Note: the PDK is modified. The flow below ran on IHP SG13G2 with a modified .lib file, in which the cells' delays, pin capacitances and power were randomly rescaled. The results are therefore not those of the original IHP SG13G2. The other PDK files (.lef, .gds, wire RC) are unchanged.

==> src/rtl/alu_arbiter.sv <==
// ---------------------------------------------------------------------------
// alu_arbiter
//   Shares one single-cycle combinational ALU among NREQ requesters. A
//   requester is granted (round-robin by default), its operation is captured
//   into the registers that drive the ALU for one EXEC cycle, and the ALU
//   result is registered and returned with the winner's ID on a valid/ready
//   response channel. ALUSel codes above 9 are never issued to the ALU: the
//   ALU sees sel 0 and the response carries rsp_err=1 with zeroed data.
//   At most one operation is in flight; peak throughput is one op per two
//   cycles (accept -> EXEC -> RESP, next accept during the RESP handshake).
//
// Configuration macro:
//   ALU_ARB_FIXED_PRIO_EN  defined   : fixed priority, lowest index wins,
//                                      no round-robin pointer.
//                          undefined : round-robin starting after the last
//                                      winner (requester 0 first after reset).
//
// Ports:
//   clk, rst_n               clock, asynchronous active-low reset
//   req_valid/req_ready      per-requester handshake (req_ready one-hot or 0)
//   req_sel/req_a/req_b      packed per-requester ALUSel and operands
//   alu_sel/alu_a/alu_b      registered operands to the ALU
//   alu_out/alu_azero        combinational ALU result and a_is_zero flag
//   rsp_valid/rsp_ready      response handshake
//   rsp_id/rsp_data/rsp_zero/rsp_err  registered response payload
// ---------------------------------------------------------------------------
module alu_arbiter #(
  parameter  int WIDTH = 32,
  parameter  int NREQ  = 4,
  localparam int IDW   = $clog2(NREQ)
) (
  input  logic                  clk,
  input  logic                  rst_n,
  input  logic [NREQ-1:0]       req_valid,
  output logic [NREQ-1:0]       req_ready,
  input  logic [4*NREQ-1:0]     req_sel,
  input  logic [WIDTH*NREQ-1:0] req_a,
  input  logic [WIDTH*NREQ-1:0] req_b,
  output logic [3:0]            alu_sel,
  output logic [WIDTH-1:0]      alu_a,
  output logic [WIDTH-1:0]      alu_b,
  input  logic [WIDTH-1:0]      alu_out,
  input  logic                  alu_azero,
  output logic                  rsp_valid,
  input  logic                  rsp_ready,
  output logic [IDW-1:0]        rsp_id,
  output logic [WIDTH-1:0]      rsp_data,
  output logic                  rsp_zero,
  output logic                  rsp_err
);

  typedef enum logic [1:0] {
    ST_IDLE = 2'd0,
    ST_EXEC = 2'd1,
    ST_RESP = 2'd2
  } state_t;

  state_t            state_r;
  state_t            state_s;
  logic [IDW-1:0]    grant_s;
  logic              grant_vld_s;
  logic              can_take_s;
  logic              accept_s;
  logic [3:0]        sel_in_s;
  logic [WIDTH-1:0]  a_in_s;
  logic [WIDTH-1:0]  b_in_s;
  logic              illegal_s;
  logic [IDW-1:0]    cap_id_r;
  logic              cap_err_r;

  localparam logic [NREQ-1:0] ONE_HOT0 = {{(NREQ-1){1'b0}}, 1'b1};

`ifdef ALU_ARB_FIXED_PRIO_EN

  // Fixed-priority grant: scanning from the top down lets the lowest valid index win.
  always_comb begin
    grant_s     = {IDW{1'b0}};
    grant_vld_s = 1'b0;
    for (int k = NREQ - 1; k >= 0; k--) begin
      grant_s     = req_valid[k] ? IDW'(k) : grant_s;
      grant_vld_s = grant_vld_s | req_valid[k];
    end
  end

`else

  logic [IDW-1:0] last_r;

  // (base + off) mod NREQ for off in 1..NREQ, without a divider.
  function automatic logic [IDW-1:0] wrap_idx(input logic [IDW-1:0] base, input int off);
    int sum;
    sum = int'(base) + off;
    sum = (sum >= NREQ) ? (sum - NREQ) : sum;
    return IDW'(sum);
  endfunction

  // Round-robin grant: scan from farthest to nearest after last_r so the
  // nearest valid requester is the final (winning) assignment.
  always_comb begin
    grant_s     = {IDW{1'b0}};
    grant_vld_s = 1'b0;
    for (int k = NREQ; k >= 1; k--) begin
      grant_s     = req_valid[wrap_idx(last_r, k)] ? wrap_idx(last_r, k) : grant_s;
      grant_vld_s = grant_vld_s | req_valid[wrap_idx(last_r, k)];
    end
  end

  // Round-robin pointer: remembers the last winner; reset makes requester 0 first.
  always_ff @(posedge clk or negedge rst_n) begin
    if (!rst_n) begin
      last_r <= IDW'(NREQ - 1);
    end else if (accept_s) begin
      last_r <= grant_s;
    end
  end

`endif

  // Accept window: IDLE, or RESP while the current response is being taken.
  // rst_n gating keeps req_ready low for the whole reset interval.
  always_comb begin
    can_take_s = 1'b0;
    case (state_r)
      ST_IDLE: can_take_s = 1'b1;
      ST_RESP: can_take_s = rsp_ready;
      ST_EXEC: can_take_s = 1'b0;
      default: can_take_s = 1'b0;
    endcase
    accept_s  = can_take_s && grant_vld_s && rst_n;
    req_ready = accept_s ? (ONE_HOT0 << grant_s) : {NREQ{1'b0}};
  end

  // Winner's operation, sliced out of the packed request buses.
  always_comb begin
    sel_in_s  = req_sel[4*grant_s +: 4];
    a_in_s    = req_a[WIDTH*grant_s +: WIDTH];
    b_in_s    = req_b[WIDTH*grant_s +: WIDTH];
    illegal_s = (sel_in_s > 4'd9);
  end

  // Next-state logic for the IDLE -> EXEC -> RESP sequence.
  always_comb begin
    state_s = state_r;
    case (state_r)
      ST_IDLE: state_s = accept_s ? ST_EXEC : ST_IDLE;
      ST_EXEC: state_s = ST_RESP;
      ST_RESP: begin
        if (rsp_ready) begin
          state_s = accept_s ? ST_EXEC : ST_IDLE;
        end else begin
          state_s = ST_RESP;
        end
      end
      default: state_s = ST_IDLE;
    endcase
  end

  // State register.
  always_ff @(posedge clk or negedge rst_n) begin
    if (!rst_n) begin
      state_r <= ST_IDLE;
    end else begin
      state_r <= state_s;
    end
  end

  // Operand capture: updated only on accept so the ALU inputs never toggle otherwise.
  // Illegal codes are replaced by sel 0 so the ALU never sees them.
  always_ff @(posedge clk or negedge rst_n) begin
    if (!rst_n) begin
      alu_sel   <= 4'd0;
      alu_a     <= {WIDTH{1'b0}};
      alu_b     <= {WIDTH{1'b0}};
      cap_id_r  <= {IDW{1'b0}};
      cap_err_r <= 1'b0;
    end else if (accept_s) begin
      alu_sel   <= illegal_s ? 4'd0 : sel_in_s;
      alu_a     <= a_in_s;
      alu_b     <= b_in_s;
      cap_id_r  <= grant_s;
      cap_err_r <= illegal_s;
    end
  end

  // Response register: loaded from the ALU in EXEC, held until the handshake in RESP.
  always_ff @(posedge clk or negedge rst_n) begin
    if (!rst_n) begin
      rsp_valid <= 1'b0;
      rsp_id    <= {IDW{1'b0}};
      rsp_data  <= {WIDTH{1'b0}};
      rsp_zero  <= 1'b0;
      rsp_err   <= 1'b0;
    end else begin
      case (state_r)
        ST_EXEC: begin
          rsp_valid <= 1'b1;
          rsp_id    <= cap_id_r;
          rsp_data  <= cap_err_r ? {WIDTH{1'b0}} : alu_out;
          rsp_zero  <= cap_err_r ? 1'b0 : alu_azero;
          rsp_err   <= cap_err_r;
        end
        ST_RESP: begin
          if (rsp_ready) begin
            rsp_valid <= 1'b0;
          end
        end
        default: begin
        end
      endcase
    end
  end

endmodule

==> config.mk <==
export PLATFORM = ihp-sg13g2
export DESIGN_NAME = alu_arbiter
export DESIGN_NICKNAME = d
export VERILOG_FILES = /design/src/rtl/alu_arbiter.sv
export SDC_FILE = /design/constraint.sdc
export NUM_CORES = 1
export LEC_CHECK = 0
export BUFFER_PORTS_ARGS = -buffer_cell sg13g2_buf_4
export CAP_MARGIN = 20
export CORE_ASPECT_RATIO = 0.75
export CORE_UTILIZATION = 40
export CTS_CLUSTER_DIAMETER = 60
export DETAILED_ROUTE_END_ITERATION = 10
export LIB_FILES = /design/modified/sg13g2_stdcell_typ_1p20V_25C.lib
export PLACE_DENSITY = 0.76
export SLEW_MARGIN = 10
export SYNTH_ARGS = -nofsm -noshare
export SYNTH_HDL_FRONTEND = slang
export SYNTH_SLANG_ARGS = --single-unit
==> constraint.sdc <==
create_clock -name clk -period 1.5 [get_ports clk]
set_clock_uncertainty 0.2 [all_clocks]
set_input_delay 0.225 -clock clk [delete_from_list [all_inputs] [get_ports clk]]
set_output_delay 0.225 -clock clk [all_outputs]
set_load 0.01 [all_outputs]
==> ihp-sg13g2_excerpts/config.mk <==
# From ihp-sg13g2/config.mk (excerpt)
# The design's config.mk overrides what is set with ?=.
export DONT_USE_CELLS += \
sg13g2_lgcp_1 \
sg13g2_sighold \
sg13g2_slgcp_1 \
sg13g2_dfrbp_2
export IO_PLACER_V ?= Metal2
export IO_PLACER_H ?= Metal3
export MIN_ROUTING_LAYER    ?= Metal2
export MAX_ROUTING_LAYER    ?= Metal5
==> ihp-sg13g2_excerpts/tech.lef <==
# From ihp-sg13g2/lef/sg13g2_tech.lef (excerpt)
LAYER Metal1
  TYPE ROUTING ;
  DIRECTION HORIZONTAL ;
  PITCH 0.42 ;
  WIDTH 0.16 ;
END Metal1
LAYER Metal2
  TYPE ROUTING ;
  DIRECTION VERTICAL ;
  PITCH 0.48 ;
  WIDTH 0.20 ;
END Metal2
LAYER Metal3
  TYPE ROUTING ;
  DIRECTION HORIZONTAL ;
  PITCH 0.42 ;
  WIDTH 0.20 ;
END Metal3
LAYER Metal4
  TYPE ROUTING ;
  DIRECTION VERTICAL ;
  PITCH 0.48 ;
  WIDTH 0.20 ;
END Metal4
LAYER Metal5
  TYPE ROUTING ;
  DIRECTION HORIZONTAL ;
  PITCH 0.42 ;
  WIDTH 0.20 ;
END Metal5
# From ihp-sg13g2/lef/sg13g2_stdcell.lef (excerpt)
SITE CoreSite
  CLASS CORE ;
  SIZE 0.48 BY 3.78 ;
END CoreSite
==> ihp-sg13g2_excerpts/setRC.tcl <==
# From ihp-sg13g2/setRC.tcl (excerpt)
# Resistance in kohm and capacitance in pF, per um of wire. Final timing uses extracted values instead.
set_layer_rc -layer Metal2 -resistance 2.53519E-03 -capacitance 1.69121E-04
set_layer_rc -layer Metal3 -resistance 1.54329E-03 -capacitance 1.82832E-04
set_layer_rc -layer Metal4 -resistance 6.31424E-04 -capacitance 1.66454E-04
set_layer_rc -layer Metal5 -resistance 6.84051E-04 -capacitance 8.57431E-05
set_wire_rc -signal -resistance 2.07259E-03 -capacitance 1.73072E-04
set_wire_rc -clock -resistance 2.48603E-03 -capacitance 1.44812E-04
==> ihp-sg13g2_excerpts/modified/cells.lib <==
/* modified .lib: these are not the original PDK's values */
/* Excerpt of the modified library that the flow read. It holds, for a selection of cell families,
   the type with the most instances after synthesis of run 1. It also covers part of the worst setup
   path after layout of run 1. Delay tables are given for some arcs of that path, cut to the rows
   and columns near its slews and loads. Where several tables fit an arc's edges, the slowest sets
   its delay; tables that set no delay on this path are left out. The other tables are samples, cut
   to their first index points. Everything else is left out. */
/* /design/modified/sg13g2_stdcell_typ_1p20V_25C.lib (modified) */
library (sg13g2_stdcell_typ_1p20V_25C) {
  delay_model : table_lookup;
  capacitive_load_unit (1,pf);
  leakage_power_unit : "1pW";
  time_unit : "1ns";
  voltage_unit : "1V";
  nom_voltage : 1.2;
  power_lut_template (POWER_7x7ds1) {
    variable_1 : input_transition_time;
    variable_2 : total_output_net_capacitance;
  }
  lu_table_template (TIMING_DELAY_7x7ds1) {
    variable_1 : input_net_transition;
    variable_2 : total_output_net_capacitance;
  }
  power_lut_template (passive_POWER_7x1ds1) {
    variable_1 : input_transition_time;
  }
  cell (sg13g2_a221oi_1) {
    area : 14.5152;
    pin (Y) {
      direction : "output";
      function : "!((A1*A2)+(B1*B2)+C1)";
      timing () {
        related_pin : "C1";
        timing_sense : negative_unate;
        timing_type : combinational;
        when : "(!A1 * !A2 * B1 * !B2)";
        cell_rise (TIMING_DELAY_7x7ds1) {
          index_1 ("0.0186, 0.0966, 0.174");
          index_2 ("0.001, 0.0234");
          values ( \
            "0.0754359, 0.282577", \
            "0.110649, 0.322623", \
            "0.135522, 0.362386" \
          );
        }
      }
    }
    pin (A1) {
      direction : "input";
      capacitance : 0.00261056;
    }
    pin (A2) {
      direction : "input";
      capacitance : 0.00264217;
    }
    pin (B1) {
      direction : "input";
      capacitance : 0.00257359;
    }
    pin (B2) {
      direction : "input";
      capacitance : 0.00265812;
    }
    pin (C1) {
      direction : "input";
      capacitance : 0.00251319;
    }
  }
  cell (sg13g2_a22oi_1) {
    area : 10.8486;
    cell_leakage_power : 99.9828;
    pin (Y) {
      direction : "output";
      function : "!((A1*A2)+(B1*B2))";
      internal_power () {
        related_pin : "B2";
        rise_power (POWER_7x7ds1) {
          index_1 ("0.0186, 0.0966");
          index_2 ("0.001, 0.0234");
          values ( \
            "0.00419729, 0.00459363", \
            "0.00376776, 0.00422686" \
          );
        }
      }
    }
    pin (A1) {
      direction : "input";
      capacitance : 0.00273118;
    }
    pin (A2) {
      direction : "input";
      capacitance : 0.00272421;
    }
    pin (B1) {
      direction : "input";
      capacitance : 0.00267333;
    }
    pin (B2) {
      direction : "input";
      capacitance : 0.00265354;
    }
  }
  cell (sg13g2_and2_1) {
    area : 9.072;
    cell_leakage_power : 114.216;
    pin (X) {
      direction : "output";
      function : "(A*B)";
      timing () {
        related_pin : "A";
        timing_sense : positive_unate;
        timing_type : combinational;
        cell_rise (TIMING_DELAY_7x7ds1) {
          index_1 ("0.0186, 0.0966, 0.174");
          index_2 ("0.001, 0.0234, 0.039");
          values ( \
            "0.0590048, 0.120223, 0.159119", \
            "0.0876536, 0.149738, 0.188566", \
            "0.106454, 0.169274, 0.208303" \
          );
        }
      }
    }
    pin (A) {
      direction : "input";
      capacitance : 0.00236458;
    }
    pin (B) {
      direction : "input";
      capacitance : 0.00235859;
    }
  }
  cell (sg13g2_buf_1) {
    area : 7.2576;
    cell_leakage_power : 63.9839;
    pin (X) {
      direction : "output";
      function : "A";
    }
    pin (A) {
      direction : "input";
      capacitance : 0.00208232;
    }
  }
  cell (sg13g2_buf_8) {
    area : 23.5872;
    pin (X) {
      direction : "output";
      function : "A";
      timing () {
        related_pin : "A";
        timing_sense : positive_unate;
        timing_type : combinational;
        cell_rise (TIMING_DELAY_7x7ds1) {
          index_1 ("0.0966, 0.174");
          index_2 ("0.001, 0.1872");
          values ( \
            "0.0880578, 0.157633", \
            "0.111179, 0.182601" \
          );
        }
      }
    }
    pin (A) {
      direction : "input";
      capacitance : 0.00788052;
    }
  }
  cell (sg13g2_dfrbpq_1) {
    area : 48.9888;
    cell_leakage_power : 352.256;
    pin (Q) {
      direction : "output";
      function : "IQ";
    }
    pin (CLK) {
      direction : "input";
      capacitance : 0.00196647;
      internal_power () {
        rise_power (passive_POWER_7x1ds1) {
          index_1 ("0.0186, 0.0966, 0.174");
          values ( \
            "0.0109363, 0.0105539, 0.01058" \
          );
        }
      }
    }
    pin (D) {
      direction : "input";
      capacitance : 0.00100793;
    }
    pin (RESET_B) {
      direction : "input";
      capacitance : 0.00361153;
    }
    ff (IQ,IQN) {
      clear : "RESET_B'";
      clocked_on : "CLK";
      next_state : "D";
    }
  }
  cell (sg13g2_dfrbpq_2) {
    area : 50.8032;
    pin (Q) {
      direction : "output";
      function : "IQ";
      timing () {
        related_pin : "CLK";
        timing_sense : non_unate;
        timing_type : rising_edge;
        cell_fall (TIMING_DELAY_7x7ds1) {
          index_1 ("0.0186, 0.0966");
          index_2 ("0.001, 0.0468, 0.078");
          values ( \
            "0.230178, 0.316253, 0.364635", \
            "0.282035, 0.36801, 0.416444" \
          );
        }
      }
    }
    pin (CLK) {
      direction : "input";
      capacitance : 0.00197313;
    }
    pin (D) {
      direction : "input";
      capacitance : 0.00101053;
    }
    pin (RESET_B) {
      direction : "input";
      capacitance : 0.00364281;
    }
    ff (IQ,IQN) {
      clear : "RESET_B'";
      clocked_on : "CLK";
      next_state : "D";
    }
  }
  cell (sg13g2_inv_1) {
    area : 5.4432;
    cell_leakage_power : 35.2818;
    pin (Y) {
      direction : "output";
      function : "!(A)";
      timing () {
        related_pin : "A";
        timing_sense : negative_unate;
        timing_type : combinational;
        cell_rise (TIMING_DELAY_7x7ds1) {
          index_1 ("0.0186, 0.0966, 0.174");
          index_2 ("0.001, 0.0234, 0.039");
          values ( \
            "0.0246776, 0.101876, 0.153764", \
            "0.0478001, 0.152855, 0.20681", \
            "0.0593512, 0.193236, 0.253484" \
          );
        }
      }
    }
    pin (A) {
      direction : "input";
      capacitance : 0.00306817;
    }
  }
  cell (sg13g2_mux2_1) {
    area : 18.144;
    cell_leakage_power : 172.437;
    pin (X) {
      direction : "output";
      function : "(!S*A0)+(S*A1)";
      timing () {
        related_pin : "A0";
        timing_sense : positive_unate;
        timing_type : combinational;
        cell_rise (TIMING_DELAY_7x7ds1) {
          index_1 ("0.0186, 0.0966");
          index_2 ("0.001, 0.0234, 0.039");
          values ( \
            "0.0629876, 0.119291, 0.154682", \
            "0.0913016, 0.14787, 0.183338" \
          );
        }
      }
      internal_power () {
        related_pin : "S";
        rise_power (POWER_7x7ds1) {
          index_1 ("0.0186, 0.0966, 0.174");
          index_2 ("0.001, 0.0234, 0.039");
          values ( \
            "0.00907677, 0.00945737, 0.00948487", \
            "0.00898543, 0.00934673, 0.00940513", \
            "0.00895423, 0.00924473, 0.00930633" \
          );
        }
      }
    }
    pin (A0) {
      direction : "input";
      capacitance : 0.00286397;
    }
    pin (A1) {
      direction : "input";
      capacitance : 0.00297115;
    }
    pin (S) {
      direction : "input";
      capacitance : 0.00520182;
    }
  }
  cell (sg13g2_nand2_1) {
    area : 7.2576;
    cell_leakage_power : 50.3723;
    pin (Y) {
      direction : "output";
      function : "!(A*B)";
      timing () {
        related_pin : "A";
        timing_sense : negative_unate;
        timing_type : combinational;
        cell_rise (TIMING_DELAY_7x7ds1) {
          index_1 ("0.0186, 0.0966");
          index_2 ("0.001, 0.0234, 0.039");
          values ( \
            "0.0213549, 0.0816487, 0.12229", \
            "0.0410833, 0.121742, 0.163834" \
          );
        }
      }
    }
    pin (A) {
      direction : "input";
      capacitance : 0.0023376;
    }
    pin (B) {
      direction : "input";
      capacitance : 0.00241228;
    }
  }
  cell (sg13g2_nor2_1) {
    area : 7.2576;
    cell_leakage_power : 49.7541;
    pin (Y) {
      direction : "output";
      function : "!(A+B)";
    }
    pin (A) {
      direction : "input";
      capacitance : 0.00301027;
    }
    pin (B) {
      direction : "input";
      capacitance : 0.00288987;
    }
  }
  cell (sg13g2_nor3_2) {
    area : 16.3296;
    pin (Y) {
      direction : "output";
      function : "!(A+B+C)";
      timing () {
        related_pin : "B";
        timing_sense : negative_unate;
        timing_type : combinational;
        cell_rise (TIMING_DELAY_7x7ds1) {
          index_1 ("0.0186, 0.0966");
          index_2 ("0.001, 0.0468");
          values ( \
            "0.0575808, 0.239762", \
            "0.0794268, 0.265654" \
          );
        }
      }
    }
    pin (A) {
      direction : "input";
      capacitance : 0.00570209;
    }
    pin (B) {
      direction : "input";
      capacitance : 0.00569428;
    }
    pin (C) {
      direction : "input";
      capacitance : 0.00551613;
    }
  }
  cell (sg13g2_o21ai_1) {
    area : 9.072;
    cell_leakage_power : 92.4472;
    pin (Y) {
      direction : "output";
      function : "!((A1+A2)*B1)";
      timing () {
        related_pin : "A1";
        timing_sense : negative_unate;
        timing_type : combinational;
        cell_fall (TIMING_DELAY_7x7ds1) {
          index_1 ("0.0186, 0.0966, 0.174, 0.3294");
          index_2 ("0.001, 0.0234");
          values ( \
            "0.0625626, 0.190868", \
            "0.0988365, 0.238349", \
            "0.121346, 0.278502", \
            "0.150485, 0.343641" \
          );
        }
      }
    }
    pin (A1) {
      direction : "input";
      capacitance : 0.00296696;
    }
    pin (A2) {
      direction : "input";
      capacitance : 0.00293973;
    }
    pin (B1) {
      direction : "input";
      capacitance : 0.00282447;
    }
  }
  cell (sg13g2_or2_1) {
    area : 9.072;
    cell_leakage_power : 116.044;
    pin (X) {
      direction : "output";
      function : "(A+B)";
      timing () {
        related_pin : "A";
        timing_sense : positive_unate;
        timing_type : combinational;
        cell_rise (TIMING_DELAY_7x7ds1) {
          index_1 ("0.0186, 0.0966");
          index_2 ("0.001, 0.0234, 0.039");
          values ( \
            "0.0620034, 0.134575, 0.182351", \
            "0.102883, 0.176031, 0.223865" \
          );
        }
      }
    }
    pin (A) {
      direction : "input";
      capacitance : 0.00246875;
    }
    pin (B) {
      direction : "input";
      capacitance : 0.00229712;
    }
  }
}
(results with the modified .lib)
# Yosys cells after proc, flatten, opt, wreduce, memory -nomap -nowiden
# Cells that the tools add are included.
dict set report classes {
  addsub 8
  magnitude_cmp 9
  n_eq_ne 3
  n_shift 4
  muxes 26
  n_bitwise 3
  n_reduce_logical 5
}
# operator n
set ops {}
lappend ops {{indexed part select 128 x 8 -> 32 bit} 2}
lappend ops {{two-way mux 32 bit} 1}
lappend ops {{two-way mux 2 bit} 9}
lappend ops {{indexed part select 16 x 5 -> 4 bit} 1}
lappend ops {{less-than comparator 2 x 3 -> 1 bit, second input constant} 4}
lappend ops {{>= comparator 3 bit, second input constant} 3}
lappend ops {{binary-select mux 1 bit (select 2 bit)} 4}
lappend ops {{two-way mux 4 bit} 2}
lappend ops {{subtractor 2 x 1 -> 2 bit, second input constant} 4}
lappend ops {{two-way mux 1 bit} 7}
lappend ops {{adder 2 x 2 -> 3 bit, second input constant} 2}
lappend ops {{case mux 2 bit (3 select lines)} 1}
lappend ops {{adder 2 x 3 -> 4 bit, second input constant} 1}
lappend ops {{>= comparator 4 x 3 -> 1 bit, second input constant} 1}
lappend ops {{greater-than comparator 4 bit, second input constant} 1}
lappend ops {{case mux 1 bit (2 select lines)} 2}
lappend ops {{<< shifter 1 x 2 -> 4 bit, first input constant} 1}
lappend ops {{adder 2 x 1 -> 3 bit, second input constant} 1}
lappend ops {{OR 1 bit} 3}
lappend ops {{equality test 2 x 1 -> 1 bit, second input constant} 1}
lappend ops {{equality test 2 bit, second input constant} 1}
lappend ops {{logical AND 1 bit} 2}
lappend ops {{zero test 2 bit} 1}
lappend ops {{inequality test 2 bit, second input constant} 1}
lappend ops {{2 further kinds} 2}
dict set report totals {
  reg_bits 112
  out_inout_bits 109
  wordCells 70
}

# Logic depth before layout (Yosys ltp)
# Gate-level depths: netlist of run 1.
dict set report depth {
  ltp_word 13
  ltp_mapped 10
}

# Worst setup path after synthesis of run 1
# Ideal clock, no wire load.
dict set report synth_timing {
  path_type {register -> register}
  from {register last_r[0]}
  to {register alu_sel[1]}
  setup_time_ns 0.180
  t_arrival_ns 1.232
  slack_ns -0.112
  stages_incl_launch_ff 8
  path_buffers 2
  period_less_slack_ns 1.612
  cell_sequence {dfrbpq_1 -> a21oi_2 -> a221oi_1 -> buf_4 -> buf_16 -> mux4_1 -> or2_1 -> o21ai_1}
}
dict set report synth_via {
  elab_chain_cells 12
}
# item line
set synth_lines {}
lappend synth_lines {{from (decl)} 87} ;# logic [IDW-1:0] last_r;
lappend synth_lines {{from (signal assigned)} 111} ;# last_r <= IDW'(NREQ - 1);
lappend synth_lines {{from (signal assigned)} 113} ;# last_r <= grant_s;
lappend synth_lines {{adder 2 x 3 -> 4 bit} 92} ;# sum = int'(base) + off;
lappend synth_lines {{>= comparator 4 x 3 -> 1 bit or subtractor 2 x 1 -> 2 bit (tied branches)} 93} ;# sum = (sum >= NREQ) ? (sum - NREQ) : sum;
lappend synth_lines {{two-way mux 2 bit} 93}
lappend synth_lines {{binary-select mux 1 bit (select 2 bit)} {103, 104}}
lappend synth_lines {{two-way mux 1 bit (not written as such)} {103, 104}}
lappend synth_lines {{two-way mux 2 bit (4 in series)} 103} ;# grant_s = req_valid[wrap_idx(last_r, k)] ? wrap_idx(last_r, k) : grant_s;
lappend synth_lines {{indexed part select 16 x 5 -> 4 bit} 135} ;# sel_in_s = req_sel[4*grant_s +: 4];
lappend synth_lines {{greater-than comparator 4 bit} 138} ;# illegal_s = (sel_in_s > 4'd9);
lappend synth_lines {{two-way mux 4 bit} 177} ;# alu_sel <= illegal_s ? 4'd0 : sel_in_s;
lappend synth_lines {{to (signal assigned)} 177}
lappend synth_lines {{to (decl)} 39} ;# output logic [3:0] alu_sel,
# Parallel ways exist; a longest one is shown, timed or not. The select of a mux whose other input is x is not followed.
# A chain may end at the register's enable or synchronous reset.

# Worst setup path after layout of run 1
dict set report layout_timing {
  from {register last_r[1]}
  to {output port req_ready[0]}
}
dict set report layout_via {
  elab_chain_cells 11
}
# item line
set layout_lines {}
lappend layout_lines {{adder 2 x 3 -> 4 bit or adder 2 x 2 -> 3 bit (tied branches)} 92}
lappend layout_lines {{>= comparator 4 x 3 -> 1 bit (tied with other cells)} 93}
lappend layout_lines {{two-way mux 2 bit} 93}
lappend layout_lines {{binary-select mux 1 bit (select 2 bit)} {103, 104}}
lappend layout_lines {{two-way mux 1 bit (not written as such)} {103, 104}}
lappend layout_lines {{two-way mux 2 bit or OR 1 bit (tied branches) (3 in series)} {103, 104}}
lappend layout_lines {{two-way mux 2 bit or logical AND 1 bit (tied branches)} {103, 129}}
lappend layout_lines {{<< shifter 1 x 2 -> 4 bit or logical AND 1 bit (tied branches)} {130, 129}}
lappend layout_lines {{two-way mux 4 bit *} 130} ;# req_ready = accept_s ? (ONE_HOT0 << grant_s) : {NREQ{1'b0}};
lappend layout_lines {{to (decl)} 35} ;# output logic [NREQ-1:0] req_ready,
# Every way passes the cells marked *; elsewhere a longest branch is shown, timed or not. The select of a mux whose other input is x is not followed.

# The excerpt's cells in the synthesized netlist of run 1
# cell_type n total_area_um2
set synth_cell_usage {}
lappend synth_cell_usage {dfrbpq_1 112 5486.7}
lappend synth_cell_usage {a22oi_1 83 900.4}
lappend synth_cell_usage {nand2_1 63 457.2}
lappend synth_cell_usage {inv_1 52 283.0}
lappend synth_cell_usage {o21ai_1 50 453.6}
lappend synth_cell_usage {mux2_1 44 798.3}
lappend synth_cell_usage {buf_1 32 232.2}
lappend synth_cell_usage {nor2_1 31 225.0}
lappend synth_cell_usage {a221oi_1 26 377.4}
lappend synth_cell_usage {buf_8 15 353.8}
lappend synth_cell_usage {and2_1 4 36.3}
lappend synth_cell_usage {or2_1 2 18.1}
lappend synth_cell_usage {{types not in the excerpt (14)} 183 2004.9}
lappend synth_cell_usage {total 697 11627.2}

# Worst setup path after layout of run 1, arc by arc
# Loads are pin plus wire capacitance. Wire resistance can move a delay away from a plain table lookup.
dict set report layout_launch {
  path_type {register -> output}
  launch_clock_arrival_ns 0.2597
}
# cell_type pins edges wire_delay_in_ns in_slew_ns load_pF arc_delay_ns
set layout_path_arcs {}
lappend layout_path_arcs {dfrbpq_2 {CLK -> Q} {rise -> fall} 0.0000 0.0269 0.0181 0.2677}
lappend layout_path_arcs {buf_2 {A -> X} {fall -> fall} 0.0001 0.0558 0.0062 0.0802}
lappend layout_path_arcs {buf_1 {A -> X} {fall -> fall} 0.0000 0.0226 0.0035 0.0568}
lappend layout_path_arcs {a221oi_1 {C1 -> Y} {fall -> rise} 0.0000 0.0198 0.0044 0.1071}
lappend layout_path_arcs {o21ai_1 {A1 -> Y} {rise -> fall} 0.0000 0.1542 0.0100 0.1771}
lappend layout_path_arcs {buf_2 {A -> X} {fall -> fall} 0.0002 0.1234 0.0146 0.1168}
lappend layout_path_arcs {buf_8 {A -> X} {fall -> fall} 0.0002 0.0351 0.0307 0.0763}
lappend layout_path_arcs {buf_16 {A -> X} {fall -> fall} 0.0007 0.0252 0.0263 0.0665}
lappend layout_path_arcs {nor3_2 {B -> Y} {fall -> rise} 0.0005 0.0198 0.0102 0.0945}
lappend layout_path_arcs {buf_8 {A -> X} {rise -> rise} 0.0001 0.0972 0.0199 0.0952}
dict set report layout_capture {
  t_arrival_ns 1.4004
  t_required_ns 1.0750
  slack_ns -0.3254
}

(results with the modified .lib)
==> flow_summary.ini, run 1 <==
[run_status]
status = finished, violations left
violations = fanout limit, setup timing

[drt]
drt_first_pass_iters = 5
drt-vias-per-instance = 5.77
wire_per_inst_um = 33.2
num_vias = 7574
routed_wl_um = 43500
metal2_length_um = 22400
remaining_drc_errors = 0
drt-initial-drc-count = 439
metal4WireLength_um = 812
route.metal3.wl_um = 20300
ant_nets = 0

[sta]
tightest_slew_ns = 0.214
period_minus_slack_ns = 1.83
fmax_mhz = 548
finalSetupViolations = 74
worst_slack_ns = -0.325
finalHoldViolCount = 0
slew_violations = 0
drv_fanout = 1
fin_crit_sh_pct = 122
rsz0062_at_grt = true
slew_headroom_pct = 91.4

[setup_path]
regToRegSetupSlack_ns = -0.31
cp-end-kind = output pin
worstPathArrival_ns = 1.40
crit_fanout = 5
path_class = flop to output pin
required_ns = 1.07
worstSetupStartpointType = flop
worst_r2r_startpoint = last_r[0]$_DFFE_PN1P_
worstRegToRegCells = 10
r2r_end = alu_sel[1]$_DFFE_PN0P_

[grt]
antenna_found_initial = 0
grt_overflow = 0
grt_pass1_wl_um = 62100
grt_max_degree = 17
grt_use_total_pct = 13.0
grt_pass1_vias = 8133

[finish]
drive_above_1_share_pct = 46.1
num-nets-final = 1626
fin_cells = 1312
antenna_cells = 0
post-route-util_pct = 76.2
syn_to_final_growth_pct = 84.9

[clock_network]
htree_num_levels = 4
cts_sinks = 112
clk-insertion-delay-late_ns = 0.27
clk_pin_slew_ns = 0.03
cts_tree = built
cts_buffers = 17
cts_buffer_depth = 2
cts-root-buf = buf_8

[placement]
hpwl_um = 33900
portBuffers = 420
gp_congestion = 0.640
dp.cells = 1208

[power]
powerDensity_mw_per_mm2 = 918
leakagePower_nw = 497
vdd_drop_max_v = 0.0194

[floorplanning]
tap_cells = 0
fp.dieW_um = 232
dieHeight_um = 183
core_mm2 = 0.0282
initial_core_util_pct = 41.2
die_area_mm2 = 0.0424
rows = 38
io-pin-count = 421

[synthesis]
synth_cells = 697
synth_comb_area_leader = compound AO/OA/AOI/OAI gates
post_synth_num_cell_types = 26
synth.largest_area_cell = dfrbpq_1
synth_compound_area_share_pct = 22.5
ys_seq_area_share_pct = 47.2
yosys.area_share.simple_pct = 11.7
syn_area_per_cell_um2 = 16.7
synth_seq_cells = 112
synth_area_mm2 = 0.0116
synthMuxAreaShare_pct = 8.83
syn_nets = 1009
ys_warn_count = 1
yosys.area_share.xor_xnor_pct = 0
synth_area_leaders = dfrbpq_1, a22oi_1, mux2_1
netlist.area_leader.share_pct = 47.2

[hold_path]
hp-class = input port to flop
hp-start = req_a[4]
hold_end = alu_a[4]$_DFFE_PN0P_
whs_path_depth = 3

[flow_run]
drv_cap = 0
flip-flops by register name, summed over array words and instances (netlist names):
name       count
alu_a         32
alu_b         32
rsp_data      32
alu_sel        4
cap_id_r       2
last_r         2
rsp_id         2
state_r        2
cap_err_r      1
rsp_err        1
rsp_valid      1
rsp_zero       1
synthesized netlist by cell type:
cell type / n
mux2_1: 44
buf_1: 32
a22oi_1: 83
mux4_1: 6
or2_1: 2
and2_1: 4
nand3_1: 2
dfrbpq_1: 112
o21ai_1: 50
nand4_1: 1
a21oi_2: 11
nand2_1: 63
nand2b_1: 60
buf_16: 2
nor2b_1: 1
a21o_1: 1
nor2_1: 31
inv_1: 52
inv_8: 1
buf_8: 15
nor2_2: 1
buf_2: 12
nor3_1: 3
a21oi_1: 78
a221oi_1: 26
buf_4: 4
where the power goes:
group / switching [W] / internal, W
sequential: 0.000542 / 0.00590
combinational: 0.00311 / 0.00695
clock: 0.000772 / 0.00248
cells in the final DEF (no fill, tap or decap), drive strengths merged, types with 2 or more instances in the layout:
| cell type | netlist | final |
|---|---|---|
| o21ai | 50 | 50 |
| and2 | 4 | 4 |
| a21oi | 89 | 89 |
| or2 | 2 | 2 |
| nand2 | 63 | 63 |
| a22oi | 83 | 83 |
| a221oi | 26 | 26 |
| dlygate4sd3 | 0 | 45 |
| nor2 | 32 | 32 |
| nand2b | 60 | 60 |
| nand3 | 2 | 2 |
| mux2 | 44 | 44 |
| buf | 65 | 635 |
| dfrbpq | 112 | 112 |
| nor3 | 3 | 3 |
| mux4 | 6 | 6 |
| inv | 53 | 53 |
worst max-delay path by stage:
stage	startpoint	depth (start not counted)	endpoint
final	last_r[1]$_DFFE_PN1P_	9	req_ready[0]
after global routing	last_r[0]$_DFFE_PN1P_	10	req_ready[1]
after CTS	last_r[0]$_DFFE_PN1P_	8	req_ready[0]
after detailed placement	req_valid[1]	10	alu_a[17]$_DFFE_PN0P_
after global placement	req_valid[1]	10	alu_b[12]$_DFFE_PN0P_
after floorplan	req_valid[1]	8	alu_sel[1]$_DFFE_PN0P_
repair_timing:
item | CTS | global route
pin swaps | 46 | 107
hold buffers | 45 | 0
endpoints found under the hold margin | 45 | 0
setup endpoints to repair | 76 | 76
setup buffers | 36 | 26
gates resized for setup | 87 | 54
routing by layer:
| metal | track usage [%] | part of all wire (%) | vias to the layer above |
|---|---|---|---|
| Metal5 | 0 | 0.032 | - |
| Metal4 | 0.0730 | 1.9 | 4 |
| Metal3 | 22.1 | 47 | 148 |
| Metal2 | 30.8 | 51 | 3625 |
| Metal1 | - | - | 3797 |
layout make-up:
class                   count  area, µm²
repair buffers            663       9670
fillers                  1119       6700
flip-flops and latches    112       5490
multi-input cells         467       5280
clock buffers              17        749
inverters                  53        301
logic make-up after synthesis:
group	Yosys count
AOI/OAI and AO/OA	249
and+or+nand+nor	168
buffers and inverters	118
DFF	112
muxes	50
worst max-delay path, cell delays in order, from the launching register on:
cell	delay, ns
dfrbpq_2	0.27
buf_2	0.08
buf_1	0.06
a221oi_1	0.11
o21ai_1	0.18
buf_2	0.12
buf_8	0.08
buf_16	0.07
nor3_2	0.09
buf_8	0.10
stage by stage:
stage	setup WS, ns	setup TNS (ns)	hold WS [ns]	cell area, µm²	total power [W]
global route	-0.412	-26.00	-0.00164	21500	0.0205
detailed placement	-0.376	-21.34	0.165	18600	0.0143
CTS	-0.283	-14.91	0.0000369	20900	0.0190
global placement	-0.322	-17.38	0.159	18500	0.0142
finish	-0.325	-18.71	0.0109	21500	0.0197
floorplan	-0.0949	-3.50	0.142	11700	0.0100
No activity file was read; power rests on OpenSTA's default activity.
==> inputs of run 2 (changes only) <==
--- a/config.mk
+++ b/config.mk
@@ -12,7 +12,7 @@
 export CTS_CLUSTER_DIAMETER = 60
 export DETAILED_ROUTE_END_ITERATION = 10
 export LIB_FILES = /design/modified/sg13g2_stdcell_typ_1p20V_25C.lib
-export PLACE_DENSITY = 0.76
+export PLACE_DENSITY = 0.85
 export SLEW_MARGIN = 10
 export SYNTH_ARGS = -nofsm -noshare
 export SYNTH_HDL_FRONTEND = slang
(results with the modified .lib)
==> flow_summary.ini, run 2 (synthesis gave the netlist of run 1 again) <==
[clock_network]
htree_num_levels = 4
clk_pin_slew_ns = 0.03
cts_buffers = 17
cts_sinks = 112
cts_tree = built
cts_buffer_depth = 2
clk-insertion-delay-late_ns = 0.26
cts-root-buf = buf_8

[placement]
dp.cells = 1201
portBuffers = 420
hpwl_um = 34500
gp_congestion = 0.638
post-place-ws_ns = -0.420
place_area_mm2 = 0.0186

[drt]
ant_nets = 0
drt_first_pass_iters = 5
drt-initial-drc-count = 479
drt-vias-per-instance = 5.93
routed_wl_um = 45400
wire_per_inst_um = 34.7
num_vias = 7739
remaining_drc_errors = 0
metal2_length_um = 23900
metal4WireLength_um = 1690
route.metal3.wl_um = 19700

[floorplanning]
core_mm2 = 0.0282
io-pin-count = 421
die_area_mm2 = 0.0424
tap_cells = 0
initial_core_util_pct = 41.2
dieHeight_um = 183
rows = 38
fp.dieW_um = 232

[power]
vdd_drop_max_v = 0.0174
powerDensity_mw_per_mm2 = 930
power.total_w = 0.0202
leakagePower_nw = 504

[finish]
most-common-layout-cells = buf_4, dfrbpq_1, buf_1, a22oi_1
drive_above_1_share_pct = 46.6
mostFrequentLayoutCell = buf_4
antenna_cells = 0
syn_to_final_growth_pct = 86.5
num-nets-final = 1620
design_area_mm2 = 0.0217
fin_cells = 1306
fill_cells = 1056
reg_top3 = alu_a x32, alu_b x32, rsp_data x32

[grt]
grt_max_degree = 17
grt_pass1_wl_um = 64000
antenna_found_initial = 0
grt_overflow = 0
grt_use_total_pct = 13.4
grt_pass1_vias = 7998

[sta]
drv_fanout = 1
worst_hold_slack_ns = 0.0118
finalSetupViolations = 73
slew_headroom_pct = 91.5
fin_crit_sh_pct = 120
period_minus_slack_ns = 1.80
fmax_mhz = 556
slew_violations = 0
worst_slack_ns = -0.298
finalHoldViolCount = 0
rsz0062_at_grt = true
tightest_slew_ns = 0.214

[setup_path]
path_class = flop to output pin
required_ns = 1.07
max_stage_delay_ns = 0.27
worstSetupStartpointType = flop
crit_fanout = 7
cp-end-kind = output pin
cp_cell_sequence = buf_1 -> a221oi_1 -> o21ai_1 -> buf_1 -> buf_8 -> buf_16 -> nor3_2 -> buf_8
r2r_end = alu_b[22]$_DFFE_PN0P_
crit_slowest_cell = dfrbpq_2
worst_r2r_startpoint = last_r[0]$_DFFE_PN1P_
regToRegSetupSlack_ns = -0.29
worstPathArrival_ns = 1.37
worstRegToRegCells = 11

[run_status]
status = finished, violations left
violations = fanout limit, setup timing

[hold_path]
hold_end = alu_b[15]$_DFFE_PN0P_
whs_path_depth = 3
hp-start = req_b[15]
hp-class = input port to flop

[flow_run]
drv_cap = 0
[run 2: how the worst max path moves through the flow]
stage | startpoint | end | slack (ns)
finish | last_r[0]$_DFFE_PN1P_ | req_ready[0] | -0.30
global route | last_r[0]$_DFFE_PN1P_ | alu_b[16]$_DFFE_PN0P_ | -0.42
CTS | last_r[0]$_DFFE_PN1P_ | alu_a[11]$_DFFE_PN0P_ | -0.32
detailed placement | req_valid[1] | alu_a[0]$_DFFE_PN0P_ | -0.42
global placement | req_valid[1] | alu_a[2]$_DFFE_PN0P_ | -0.23
floorplan | req_valid[1] | alu_sel[1]$_DFFE_PN0P_ | -0.09
[run 2: timing repair]
action | 4_1_cts | 5_1_grt
gates resized for setup | 82 | 97
pin swaps | 46 | 73
gates cloned | 0 | 0
setup buffers | 28 | 30
hold buffers | 43 | 1
hold endpoints to repair | 43 | 1
endpoints found under the setup margin | 74 | 74
[run 2: area by class of cell]
| class | instances | area (µm²) | share of cell area [%] |
|---|---|---|---|
| flip-flops and latches | 112 | 5490 | 25.3 |
| clock buffers | 17 | 749 | 3.45 |
| repair buffers | 657 | 9860 | 45.4 |
| inverters | 53 | 308 | 1.42 |
| multi-input cells | 467 | 5290 | 24.4 |
[run 2: critical path, delay by kind of cell, from the launching register on]
family	cells	cell delay, ns
simple gates	1	0.07
flops	1	0.27
buf+inv	5	0.44
compound gates	2	0.35
[run 2: power by group]
part	switching (W)	internal, W
Sequential	0.000576	0.00590
Combinational	0.00320	0.00723
Clock	0.000781	0.00248
[run 2: stage by stage]
step	setup TNS, ns	util (%)
2_1_floorplan	-3.50	-
3_3_place_gp	-13.29	65.7
3_5_place_dp	-19.84	65.8
4_1_cts	-17.04	73.9
5_1_grt	-24.30	76.9
6_report	-17.08	76.9
[run 2: routing by layer]
layer | track usage, % | part of all wire [%] | vias up
Metal1 | - | - | 3790
Metal2 | 33.6 | 53 | 3701
Metal3 | 21.2 | 44 | 246
Metal4 | 0.355 | 3.7 | 2
Metal5 | 0 | 0.064 | -
==> inputs of run 3 (changes only) <==
--- a/config.mk
+++ b/config.mk
@@ -5,6 +5,8 @@
 export SDC_FILE = /design/constraint.sdc
 export NUM_CORES = 1
 export LEC_CHECK = 0
+export ABC_AREA = 1
+export ABC_CLOCK_PERIOD_IN_PS = 1500
 export BUFFER_PORTS_ARGS = -buffer_cell sg13g2_buf_4
 export CAP_MARGIN = 20
 export CORE_ASPECT_RATIO = 0.75
@@ -12,7 +14,7 @@
 export CTS_CLUSTER_DIAMETER = 60
 export DETAILED_ROUTE_END_ITERATION = 10
 export LIB_FILES = /design/modified/sg13g2_stdcell_typ_1p20V_25C.lib
-export PLACE_DENSITY = 0.85
+export PLACE_DENSITY = 0.84
 export SLEW_MARGIN = 10
 export SYNTH_ARGS = -nofsm -noshare
 export SYNTH_HDL_FRONTEND = slang
(results with the modified .lib)
==> flow_summary.ini, run 3 <==
[clock_network]
cts_buffers = 17
htree_num_levels = 4
cts_buffer_depth = 2
clk_pin_slew_ns = 0.03
clk-insertion-delay-late_ns = 0.26
cts_sinks = 112
cts-root-buf = buf_8
cts_tree = built

[floorplanning]
io-pin-count = 421
fp.dieW_um = 235
die_area_mm2 = 0.0434
initial_core_util_pct = 40.8
tap_cells = 0
core_mm2 = 0.0294
rows = 39
dieHeight_um = 185

[grt]
antenna_found_initial = 0
grt_pass1_vias = 8138
grt_overflow = 0
grt_use_total_pct = 12.7
grt_pass1_wl_um = 61900
grt_max_degree = 17

[setup_path]
worst_path_most_repeated_cell = buf_8
required_ns = 1.40
crit_fanout = 8
regToRegSetupSlack_ns = -0.39
worstRegToRegCells = 16
r2r_end = alu_a[6]$_DFFE_PN0P_
crit_slowest_cell = dfrbpq_2
path_class = flop to flop
max_stage_delay_ns = 0.30
worstPathArrival_ns = 1.78
crit_family = buffers and inverters
crit_buf_inv = 7
cp_cell_sequence = buf_8 -> nor2_2 -> nand2b_1 -> buf_1 -> o21ai_1 -> nand2_2 -> buf_2 -> buf_8 -> nor2_2 -> buf_8 -> buf_16 -> buf_8 -> nand2_2 -> o21ai_1 -> nor3_2 -> nor2_1
worst_r2r_startpoint = last_r[0]$_DFFE_PN1P_
cp-end-kind = flop
worstSetupStartpointType = flop

[finish]
antenna_cells = 0
most-common-layout-cells = buf_4, nand2_1, dfrbpq_1, inv_1, o21ai_1
drive_above_1_share_pct = 44.0
syn_to_final_growth_pct = 84.2
mostFrequentLayoutCell = buf_4
reg_top3 = alu_a x32, alu_b x32, rsp_data x32
num-nets-final = 1785

[sta]
finalSetupViolations = 77
period_minus_slack_ns = 1.89
rsz0062_at_grt = true
tightest_slew_ns = 0.217
worst_hold_slack_ns = -0.00285
slew_violations = 0
fin_crit_sh_pct = 126
fmax_mhz = 530
finalHoldViolCount = 1
drv_fanout = 1
worst_slack_ns = -0.388
slew_headroom_pct = 91.4
final.setup.tns_ns = -22.95

[power]
leakagePower_nw = 528
powerDensity_mw_per_mm2 = 1170
vdd_drop_max_v = 0.0190

[drt]
drt-initial-drc-count = 335
remaining_drc_errors = 0
wire_per_inst_um = 29.4
drt-vias-per-instance = 5.37
ant_nets = 0
num_vias = 7975
routed_wl_um = 43600
drt_first_pass_iters = 4

[synthesis]
synth_area_mm2 = 0.0120
synth_cells = 870
netlist.area_leader.share_pct = 45.8
ys_warn_count = 1
yosysMostFrequentCell = nand2_1
ys_seq_area_share_pct = 45.8
post_synth_num_cell_types = 24
syn_area_per_cell_um2 = 13.8
synth_seq_cells = 112
dominantRegCellSynth = dfrbpq_1
synth.largest_area_cell = dfrbpq_1
ys_top_cells_by_count = nand2_1, dfrbpq_1, inv_1, o21ai_1, nor2_1
synth_area_leaders = dfrbpq_1, nand2_1, o21ai_1
syn_nets = 1182

[hold_path]
hold_end = rsp_data[27]$_DFFE_PN0P_
whs_path_depth = 3
hp-start = alu_out[27]
hp-class = input port to flop

[placement]
portBuffers = 420
gp_congestion = 0.640
hpwl_um = 34600

[run_status]
status = finished, violations left
violations = hold timing, fanout limit, setup timing

[flow_run]
drv_cap = 0
## run 3: cell families after synthesis
kind of cell | count (synthesis) | synth area share (%)
AO/OA/AOI/OAI | 104 | 7.95
flip-flops | 112 | 45.8
AND/OR/NAND/NOR | 456 | 30.7
multiplexers | 34 | 5.15
buffers and inverters | 164 | 10.3
## run 3: where the power goes
group / internal (W) / switching [W]
clock: 0.00266 / 0.000788
combinational: 0.0106 / 0.00520
sequential: 0.00600 / 0.000537
total: 0.0192 / 0.00653
## run 3: worst max path at each step
stage                            end  slack, ns                   from  cells after the start
2_1_floorplan   alu_a[1]$_DFFE_PN0P_      0.002  last_r[0]$_DFFE_PN1P_                     11
3_3_place_gp   alu_a[28]$_DFFE_PN0P_      -0.23  last_r[0]$_DFFE_PN1P_                     13
3_5_place_dp   alu_a[22]$_DFFE_PN0P_      -0.36  last_r[0]$_DFFE_PN1P_                     12
4_1_cts                 req_ready[1]      -0.36  last_r[0]$_DFFE_PN1P_                     13
5_1_grt         alu_a[6]$_DFFE_PN0P_      -0.48  last_r[0]$_DFFE_PN1P_                     16
6_report        alu_a[6]$_DFFE_PN0P_      -0.39  last_r[0]$_DFFE_PN1P_                     16
## run 3: repair_timing
item / 4_1_cts / 5_1_grt
hold buffers: 33 / 0
setup buffers: 33 / 26
pin swaps: 32 / 54
endpoints found under the hold margin: 33 / 0
setup endpoints to repair: 77 / 90
resized for setup: 95 / 116
## run 3: worst register-to-register path, stage delays in order (launching register included)
cell	delay, ns
dfrbpq_2	0.30
buf_8	0.10
nor2_2	0.03
nand2b_1	0.09
buf_1	0.08
o21ai_1	0.06
nand2_2	0.10
buf_2	0.10
buf_8	0.07
nor2_2	0.09
buf_8	0.12
buf_16	0.08
buf_8	0.06
nand2_2	0.03
o21ai_1	0.10
nor3_2	0.07
nor2_1	0.04
## run 3: cell type report
class / count / area, µm²
multi-input cells: 594 / 5570
inverters: 114 / 673
fillers: 1197 / 7310
clock buffers: 32 / 858
repair buffers: 634 / 9460
flip-flops and latches: 112 / 5490
## run 3: stage by stage
step	instances	cell area, µm²	util (%)	worst slack (ns)	total power [W]
after floorplan	870	12000	-	0.00221	0.0120
after global placement	1373	19000	64.6	-0.230	0.0177
after detailed placement	1374	19000	64.6	-0.363	0.0180
after CTS	1465	21100	71.8	-0.355	0.0232
after global routing	1486	22100	75.1	-0.478	0.0269
final	1486	22100	75.1	-0.388	0.0258
## run 3: routing by layer
| metal | part of all wire, % | routed length (µm) | GRT usage (%) | vias up |
|---|---|---|---|---|
| Metal1 | - | - | - | 4056 |
| Metal2 | 52 | 22600 | 30.6 | 3692 |
| Metal3 | 45 | 19500 | 20.6 | 227 |
| Metal4 | 3.7 | 1610 | 0.397 | 0 |
| Metal5 | 0 | 0 | 0 | - |
